### config.mk
export PLATFORM = ihp-sg13g2
export DESIGN_NAME = ex_mem_skid_reg
export DESIGN_NICKNAME = d
export VERILOG_FILES = /design/src/rtl/ex_mem_skid_reg.sv
export SDC_FILE = /design/constraint.sdc
export NUM_CORES = 1
export LEC_CHECK = 0
export ABC_AREA = 1
export BUFFER_PORTS_ARGS = -buffer_cell sg13g2_buf_4
export CAP_MARGIN = 0
export CORE_ASPECT_RATIO = 0.75
export CORE_MARGIN = 20
export CORE_UTILIZATION = 40
export DETAILED_ROUTE_END_ITERATION = 10
export HOLD_SLACK_MARGIN = 0.08
export PLACE_DENSITY_LB_ADDON = 0.3
export RECOVER_POWER = 100
export SLEW_MARGIN = 25
export SYNTH_ARGS = -nofsm -noshare
export SYNTH_HDL_FRONTEND = slang
export SYNTH_SLANG_ARGS = --single-unit
export TNS_END_PERCENT = 10
### constraint.sdc
create_clock -name clk -period 12.9 [get_ports clk]
set_input_delay 0.645 -clock clk [delete_from_list [all_inputs] [get_ports clk]]
set_output_delay 0.645 -clock clk [all_outputs]
set_load 0.03 [all_outputs]
### src/rtl/ex_mem_skid_reg.sv
// ex_mem_skid_reg
//   EX->MEM pipeline stage register with a valid/ready handshake and a
//   two-entry skid buffer (main + skid). ex_ready comes straight from a
//   flop, so MEM stalls never form a combinational path back into EX.
//   Entries are delivered in order; flush synchronously kills both entries.
//
// Optional build macro: EX_MEM_PERF_EN adds the CNT_W parameter and the
//   saturating stall_cnt / bubble_cnt performance counters.
//
// Ports:
//   clk             rising-edge clock
//   Reset           asynchronous, active-high reset
//   flush           synchronous kill of all held entries (priority over all)
//   ex_valid        EX presents a valid entry
//   ex_ready        stage can accept (registered, equals !skid_valid)
//   ex_inst/pc/alu_result/store_data, ex_wreg, ex_ctrl   EX payload
//   mem_valid       main register holds a valid entry
//   mem_ready       MEM consumes the entry this cycle
//   mem_inst/pc/alu_result/store_data, mem_wreg          MEM payload
//   mem_ctrl        control bundle, all-zero whenever mem_valid=0
//   stall_cnt       (EX_MEM_PERF_EN) cycles with mem_valid & !mem_ready
//   bubble_cnt      (EX_MEM_PERF_EN) cycles with !mem_valid and no flush
module ex_mem_skid_reg #(
  parameter int unsigned DATA_W = 32,
  parameter int unsigned REG_W  = 5,
  parameter int unsigned CTRL_W = 8
`ifdef EX_MEM_PERF_EN
  ,
  parameter int unsigned CNT_W  = 16
`endif
) (
  input  logic              clk,
  input  logic              Reset,
  input  logic              flush,
  input  logic              ex_valid,
  output logic              ex_ready,
  input  logic [DATA_W-1:0] ex_inst,
  input  logic [DATA_W-1:0] ex_pc,
  input  logic [DATA_W-1:0] ex_alu_result,
  input  logic [DATA_W-1:0] ex_store_data,
  input  logic [REG_W-1:0]  ex_wreg,
  input  logic [CTRL_W-1:0] ex_ctrl,
  output logic              mem_valid,
  input  logic              mem_ready,
  output logic [DATA_W-1:0] mem_inst,
  output logic [DATA_W-1:0] mem_pc,
  output logic [DATA_W-1:0] mem_alu_result,
  output logic [DATA_W-1:0] mem_store_data,
  output logic [REG_W-1:0]  mem_wreg,
  output logic [CTRL_W-1:0] mem_ctrl
`ifdef EX_MEM_PERF_EN
  ,
  output logic [CNT_W-1:0]  stall_cnt,
  output logic [CNT_W-1:0]  bubble_cnt
`endif
);

  typedef struct packed {
    logic [DATA_W-1:0] inst;
    logic [DATA_W-1:0] pc;
    logic [DATA_W-1:0] alu_result;
    logic [DATA_W-1:0] store_data;
    logic [REG_W-1:0]  wreg;
    logic [CTRL_W-1:0] ctrl;
  } payload_t;

  payload_t ex_in;
  payload_t main_q;
  payload_t skid_q;
  logic     main_valid;
  logic     skid_valid;
  logic     accept;
  logic     consume;

  always_comb begin
    ex_in            = '0;
    ex_in.inst       = ex_inst;
    ex_in.pc         = ex_pc;
    ex_in.alu_result = ex_alu_result;
    ex_in.store_data = ex_store_data;
    ex_in.wreg       = ex_wreg;
    ex_in.ctrl       = ex_ctrl;
  end

  assign ex_ready = ~skid_valid;
  assign accept   = ex_valid & ex_ready;
  assign consume  = main_valid & mem_ready;

  // Main refills from skid first (skid is always the older entry); EX can
  // only land in skid while main is full and not draining.
  always_ff @(posedge clk or posedge Reset) begin
    if (Reset) begin
      main_valid <= 1'b0;
      skid_valid <= 1'b0;
      main_q     <= '0;
      skid_q     <= '0;
    end else if (flush) begin
      main_valid <= 1'b0;
      skid_valid <= 1'b0;
    end else if (!main_valid || consume) begin
      if (skid_valid) begin
        main_q     <= skid_q;
        main_valid <= 1'b1;
        skid_valid <= 1'b0;
      end else if (accept) begin
        main_q     <= ex_in;
        main_valid <= 1'b1;
      end else begin
        main_valid <= 1'b0;
      end
    end else if (accept) begin
      skid_q     <= ex_in;
      skid_valid <= 1'b1;
    end
  end

  assign mem_valid      = main_valid;
  assign mem_inst       = main_q.inst;
  assign mem_pc         = main_q.pc;
  assign mem_alu_result = main_q.alu_result;
  assign mem_store_data = main_q.store_data;
  assign mem_wreg       = main_q.wreg;
  // Stale payload may linger after a flush; control must never leak out.
  assign mem_ctrl       = main_valid ? main_q.ctrl : '0;

`ifdef EX_MEM_PERF_EN
  always_ff @(posedge clk or posedge Reset) begin
    if (Reset) begin
      stall_cnt  <= '0;
      bubble_cnt <= '0;
    end else begin
      if (main_valid && !mem_ready && (stall_cnt != '1))
        stall_cnt <= stall_cnt + 1'b1;
      if (!main_valid && !flush && (bubble_cnt != '1))
        bubble_cnt <= bubble_cnt + 1'b1;
    end
  end
`endif

endmodule

Word level (Yosys, flattened, before mapping)
Cells that the tools add are included.
W data, S select, Z words.
{"block": "word_totals", "register_bits": 284, "input_bits": 146, "elab_cells": 36}
{"block": "classes", "muxes": 10, "n_bitwise": 5, "n_reduce_logical": 7}
{"cell": "$mux W141", "n": 2}
{"cell": "$mux W8", "n": 1}
{"cell": "$mux W1", "n": 7}
{"cell": "$reduce_and A3 Y1", "n": 2}
{"cell": "$reduce_bool A2 Y1", "n": 2}
{"cell": "$not A1 Y1", "n": 3}
{"cell": "$reduce_bool A3 Y1", "n": 1}
{"cell": "$and A1 B1 Y1", "n": 2}
{"cell": "$logic_not A1 Y1", "n": 1}
{"cell": "$logic_or A1 B1 Y1", "n": 1}

Depth between registers and ports, before layout
Gate-level depths: netlist of run 1.
{"block": "depth", "depth_word": 6, "depth_mapped": 10, "mapped_depth_nobuf": 5}

Worst setup path before layout of run 1
Ideal clock, no wire load.
{"block": "synth_path", "path_type": "input port to flip-flop", "start": "input flush", "end": "register main_q (netlist bit mem_store_data[18])", "setup_ns": 0.120, "arrival_time_ns": 1.229, "required_time_ns": 12.780, "path_slack_ns": 11.551, "path_stages": 9, "n_path_buf": 4, "path_cell_list": "inv_1 -> nor2b_2 -> buf_4 -> nand2_2 -> buf_8 -> buf_16 -> buf_8 -> nand2_1 -> nand2_1"}
{"block": "synth_between", "elab_chain_cells": 2}
{"item": "from (decl)", "line": "34", "text": "input logic flush,"}
{"item": "$not A1 Y1 (no line)"}
{"item": "$reduce_and A3 Y1 (no line)"}
{"item": "to (signal assigned)", "line": "102", "text": "main_q <= skid_q;"}
{"item": "to (signal assigned)", "line": "106", "text": "main_q <= ex_in;"}
{"item": "to (decl)", "line": "68", "text": "payload_t main_q;"}
No other way between the ends.
A chain may end at the register's enable or synchronous reset.

Final worst setup path of run 1
{"block": "layout_path", "start": "input mem_ready", "end": "register skid_q[1] (netlist name)"}
{"block": "layout_between", "elab_chain_cells": 4}
{"item": "from (decl)", "line": "44", "text": "input logic mem_ready,"}
{"item": "$and A1 B1 Y1", "line": "87", "text": "assign consume = main_valid & mem_ready;"}
{"item": "$logic_or A1 B1 Y1", "line": "100", "text": "end else if (!main_valid || consume) begin"}
{"item": "$not A1 Y1 (no line)"}
{"item": "$reduce_and A3 Y1 (no line)"}
{"item": "to (signal assigned)", "line": "112", "text": "skid_q <= ex_in;"}
{"item": "to (decl)", "line": "69", "text": "payload_t skid_q;"}
No other way between the ends.

==> results of run 1 <==
==> synthesized netlist by cell type <==
library cell and count:
buf_16 11, nor2b_2 2, nor3_1 1, nand2b_1 1, nand3_1 282, dfrbpq_1 284
inv_2 1, nor3_2 1, buf_2 54, inv_4 1, buf_1 168, nand2_2 111
a21oi_1 1, nand2_1 886, buf_4 11, inv_1 10, buf_8 17, nor2_2 1
==> layer usage <==
layer | vias to the layer above | share of wire [%] | global-route usage [%]
Metal5 | - | 0 | 0
Metal4 | 0 | 1.0 | 0.143
Metal2 | 5494 | 51 | 19.4
Metal3 | 107 | 48 | 15.0
Metal1 | 6465 | - | -
==> cell type report <==
class                           count  area (sq um)
Clock buffer                       49          2220
Fill cell                        3990         34700
Multi-Input combinational cell   1286         10100
Clock inverter                      1          10.9
Inverter                           12          70.8
Sequential cell                   284         13900
Timing Repair Buffer              511          4770
==> registers in the layout, indices dropped and copies added, names as in the netlist <==
name            cells
mem_wreg            5
mem_valid           1
mem_alu_result     32
mem_inst           32
main_q              8
skid_valid          1
mem_pc             32
mem_store_data     32
skid_q            141
==> worst max-delay path, cell delays in order <==
cell           delay [ns]
dlygate4sd2_1        0.20
nor3_1               0.29
nand2_1              0.36
buf_1                0.25
buf_1                0.22
buf_1                0.21
buf_1                0.18
nand2_1              0.08
nand2_1              0.05
==> report_power, final <==
group,internal [mW],total (mW),switching (mW)
Sequential,1.40,1.47,0.0619
Combinational,0.108,0.296,0.188
Clock,0.553,0.831,0.276
Total,2.06,2.59,0.526
==> through the flow <==
| stage | hold WS, ns | instances |
|---|---|---|
| final | 0.284 | 2143 |
| after global routing | 0.296 | 2143 |
| after CTS | 0.287 | 2143 |
| after detailed placement | 0.279 | 2093 |
| after global placement | 0.275 | 2093 |
| after floorplan | 0.265 | 1843 |
==> logic make-up after synthesis <==
logic type	share of synthesized area (%)
and+or+nand+nor	38.0
buffers and inverters	10.5
AOI/OAI and AO/OA	0.0336
DFF	51.5
==> how the worst max path moves through the flow <==
stage	start	endpoint	slack, ns	depth (start not counted)
after floorplan	Reset	main_q[0]	7.25	1
after global placement	mem_ready	mem_alu_result[8]	10.52	10
after detailed placement	Reset	skid_q[0]	10.47	8
after CTS	skid_valid	mem_store_data[0]	10.73	13
after global routing	mem_ready	skid_q[120]	10.32	9
final	mem_ready	skid_q[1]	10.55	9
==> flow_summary_export.csv, run 1 <==
group,metric,value,unit
place,hpwl,47800,um
power,power_density,83.4,nW/um^2
floorplanning,initial_utilization,41.1,%
sta,period_share,18.2,%
clocking,cts_tree,"built",
floorplanning,std_cell_rows,58,
clocking,ctsResizeCount,0,
route,metal4_length,602,um
sta,max_freq,425,MHz
sta,slew_violations,0,
logic_synthesis,synth.largest_area_cell,"dfrbpq_1",
sta,setup_tns,0,ns
logic_synthesis,synth.top_cell.area_share,51.5,%
floorplanning,taps,0,
final_layout,fin_util,47.3,%
final_layout,syn_to_final_growth,15.0,%
logic_synthesis,ys_types,18,
floorplanning,die_x,340,um
place,post-place-ws,10.47,ns
final_layout,layout_commonest_cell,"nand2_1",
sta,fin_ws,10.55,ns
clocking,postCtsSetupBuffers,0,
clocking,cts_hold_buf,0,
worst_hold_path,hold_path_depth,2,
power,power.total,2.59,mW
route,vias,12100,
sta,worst_pin_slew,0.380,ns
global_route,groute.usage.overall,8.52,%
critical_path,worstPathArrival,2.50,ns
global_route,grt_pass1_wl,91700,um
sta,hold_violations,0,
critical_path,crit_path_end_kind,"flip-flop",
route,via_per_inst,5.63,
floorplanning,dieArea,90200,sq um
worst_hold_path,holdPathEnd,"skid_q[48]",
logic_synthesis,ys_ff_latch,284,
critical_path,critPathKind,"input port to flip-flop",
logic_synthesis,synthCells,1843,
sta,setup_viol,0,
global_route,grt_overflow,0,
clocking,h-tree-depth,3,
global_route,grt_max_degree,9,
final_layout,finalInstanceArea,31100,sq um
logic_synthesis,syn-cell-area,27000,sq um
critical_path,required,13.05,ns
route,wl,59400,um
floorplanning,fp.dieH,265,um
worst_hold_path,min_path_type,"flip-flop to flip-flop",
critical_path,path_max_fanout,8,
clocking,ctsLongestPathBuffers,3,
global_route,antenna_found_initial,1,
sta,rsz0062_at_grt,"false",
clocking,clk_latency,0.27,ns
floorplanning,ios,289,
clocking,clock-root-buffer,"buf_16",
final_layout,layout_common_cells,"nand2_1 (929), buf_1 (365), dfrbpq_1 (284)",
critical_path,start_kind,"input port",
final_layout,antennaDiodeCount,0,
route,drtAntennaViolNets,0,
final_layout,drive_gt1_share,12.3,%
logic_synthesis,yosys-top-cells-area,"dfrbpq_1 (51%), nand2_1 (24%), nand3_1 (9.5%)",
route,metal2Wirelength,30100,um
route,wire_per_inst,27.7,um
critical_path,r2r_slack,10.64,ns
route,drtIter0Drc,545,
logic_synthesis,syn_area_per_cell,14.7,sq um
critical_path,rr_startpoint,"skid_valid",
logic_synthesis,syn-num-nets,1989,
power,p_leak,2340,nW
worst_hold_path,hp-start,"skid_q[48]",
sta,finalWorstPathRequiredPeriod,2.35,ns
flow_run,max_cap_viol_count,0,
critical_path,rr_worst_depth,13,
route,dr.pass1.iters,4,
logic_synthesis,yosysSeqAreaShare,51.5,%
place,placed_area,30100,sq um
outcome,outcome,"finished, final reports clean",
floorplanning,core,65800,sq um
sta,slew_headroom,84.9,%
route,drc_errors,0,
clocking,cts_inserted_buffers,45,
route,dr_wl_metal3,28700,um
clocking,clk_pin_slew,0.03,ns
sta,fin_skew,0.00346,ns
place,portBuffers,288,
final_layout,nets,2286,
logic_synthesis,yosysWarningCount,1,
place,gp_congestion,0.553,
critical_path,r2r_end,"mem_store_data[1]",
clocking,cts_sinks,284,
global_route,grt_pass1_vias,13100,
sta,drv_fanout,0,
power,irDropWorstVdd,0.00624,V
(Power assumes the default switching activity.)
==> run 2: changes to the inputs <==
==> constraint.sdc (replaced) <==
create_clock -name clk -period 2.3 [get_ports clk]
set_input_delay 0.115 -clock clk [delete_from_list [all_inputs] [get_ports clk]]
set_output_delay 0.115 -clock clk [all_outputs]
set_load 0.03 [all_outputs]
==> run 2 against run 1 <==
Flip-flop and latch count unchanged. Die area unchanged. Sequential power grew to 5.6 times the previous value. Via count increased by 3.7%. Register-to-register slack got worse by 10 ns. Highest routed layer unchanged. Sequential share of layout area is 3.3 points lower. Power rose to 5.7 times the previous value. Largest power group unchanged. Non-clock buffer count is 154 higher. Global-route usage is 0.26 points higher. First-iteration DRC count down 9.4%.
==> flow_summary_export.csv, run 2 (same netlist as run 1, synthesis figures left out) <==
group,metric,value,unit
critical_path,cp_num_buf_inv,5,
power,power.total,14.7,mW
critical_path,cpMaxStageDelayCell,"nand2_1",
power,p_leak,2250,nW
floorplanning,initial_utilization,41.1,%
final_layout,syn_to_final_growth,24.0,%
final_layout,multiInputGateArea,10100,sq um
route,vias,12500,
sta,period_share,82.0,%
power,p_int,11.7,mW
final_layout,top_register,"skid_q",
flow_run,max_cap_viol_count,0,
floorplanning,ios,289,
route,wire_per_inst,26.7,um
floorplanning,dieArea,90200,sq um
final_layout,drive_gt1_share,11.6,%
final_layout,fillers,3829,
place,hpwl,48200,um
power,combinationalPowerShare,12.5,%
power,clkPwrFrac,31.5,%
route,wl,61300,um
critical_path,required,2.45,ns
power,power_density,438,nW/um^2
critical_path,worstPathArrival,2.03,ns
final_layout,layout_common_cells,"nand2_1 (926), buf_1 (376), dfrbpq_1 (284)",
critical_path,crit_path_end_kind,"flip-flop",
sta,holdWs,0.131,ns
critical_path,cpPeakStageDelay,0.41,ns
place,gp_congestion,0.553,
global_route,groute.usage.overall,8.78,%
clocking,h-tree-depth,3,
critical_path,critPathKind,"input port to flip-flop",
clocking,cts_sinks,284,
final_layout,largest_reg_flops,141,
critical_path,cp_cell_sequence,"dlygate4sd3_1 > buf_1 > nor3_2 > nand2_1 > buf_1 > buf_1 > buf_1 > nand2_1 > nand2_1",
sta,rsz0062_at_grt,"false",
route,drtIter0Drc,494,
critical_path,start_kind,"input port",
power,netSwitchingFraction,20.1,%
critical_path,cp_top_family,"buffers and inverters",
floorplanning,core,65800,sq um
route,drc_errors,0,
global_route,grt_pass1_vias,13800,
floorplanning,die_x,340,um
sta,drv_fanout,0,
worst_hold_path,min_path_type,"input port to flip-flop",
global_route,grt_pass1_wl,94900,um
clocking,clk_pin_slew,0.03,ns
final_layout,regArea,13900,sq um
critical_path,crit_top_cell,"buf_1",
sta,max_freq,530,MHz
sta,slew_headroom,85.3,%
place,portBuffers,288,
sta,worst_pin_slew,0.369,ns
sta,slew_violations,0,
clocking,clk_latency,0.26,ns
power,p_switching,2.95,mW
final_layout,antennaDiodeCount,0,
floorplanning,std_cell_rows,58,
global_route,antenna_found_initial,0,
clocking,cts_tree,"built",
sta,finalWorstPathRequiredPeriod,1.89,ns
sta,setup_tns,0,ns
route,dr.pass1.iters,5,
final_layout,layout_commonest_cell,"nand2_1",
sta,setup_viol,0,
outcome,outcome,"finished, final reports clean",
final_layout,nets,2440,
floorplanning,taps,0,
clocking,ctsLongestPathBuffers,3,
critical_path,path_max_fanout,7,
floorplanning,fp.dieH,265,um
route,drtAntennaViolNets,0,
route,via_per_inst,5.45,
power,power_frac_seq,56.0,%
clocking,cts_inserted_buffers,45,
sta,hold_violations,0,
sta,fin_skew,0.00523,ns
clocking,clock-root-buffer,"buf_16",
global_route,grt_max_degree,9,
power,irDropWorstVdd,0.0446,V
global_route,grt_overflow,0,
[run 2: area by class of cell]
cell class,count,area share [%]
clock buffers,49,6.63
clock inverters,1,0.0325
inverters,12,0.211
multi-input cells,1286,30.2
flip-flops and latches,284,41.5
repair buffers,665,21.4
[run 2: path summary, 6_finish.rpt]
check	startpoint	end	slack, ns	depth (start not counted)
hold reg to reg	skid_q[69]	skid_q[69]	0.28	2
setup reg to reg	mem_valid	skid_q[24]	0.57	8
max in group asynchronous	Reset	skid_q[34]	0.52	7
setup / recovery	flush	skid_q[24]	0.41	9
hold / removal	mem_ready	skid_q[33]	0.13	4
min in group asynchronous	Reset	skid_q[87]	0.83	3
[run 2: worst register-to-register path, delay by kind of cell, from the launching register on]
| kind | cells | stage delay, ns |
|---|---|---|
| DFF | 1 | 0.22 |
| buffers and inverters | 4 | 0.64 |
| and+or+nand+nor | 4 | 0.74 |
[run 2: per-stage QoR]
stage / util (%) / instance area, sq um / instances / setup WS, ns
after CTS: 52.9 / 34800 / 2297 / 0.523
after global placement: 45.9 / 30200 / 2102 / 0.651
after global routing: 51.0 / 33500 / 2297 / 0.191
final: 51.0 / 33500 / 2297 / 0.414
after detailed placement: 45.9 / 30200 / 2102 / 0.603
after floorplan: - / 27000 / 1843 / 0.735
[run 2: per-layer routing]
metal	share of wire [%]	wire, um	vias up	GRT usage, %
Metal1	-	-	6784	-
Metal2	53	32500	5633	20.6
Metal3	46	28200	100	14.9
Metal4	0.92	566	0	0.200
Metal5	0	0	-	0
[run 2: power groups by stage]
stage          clock (mW)  combinational (mW)  sequential, mW
6_report             4.63                1.83            8.21
3_3_place_gp            0                1.92            8.29
2_1_floorplan           0                1.29            8.17
4_1_cts              4.68                2.12            8.25
3_5_place_dp            0                1.95            8.29
5_1_grt              4.85                2.03            8.28
[run 2: repair_timing]
item,in CTS,in global routing
gates resized for setup,0,0
setup buffers,0,0
endpoints found under the hold margin,242,0
hold buffers,145,0
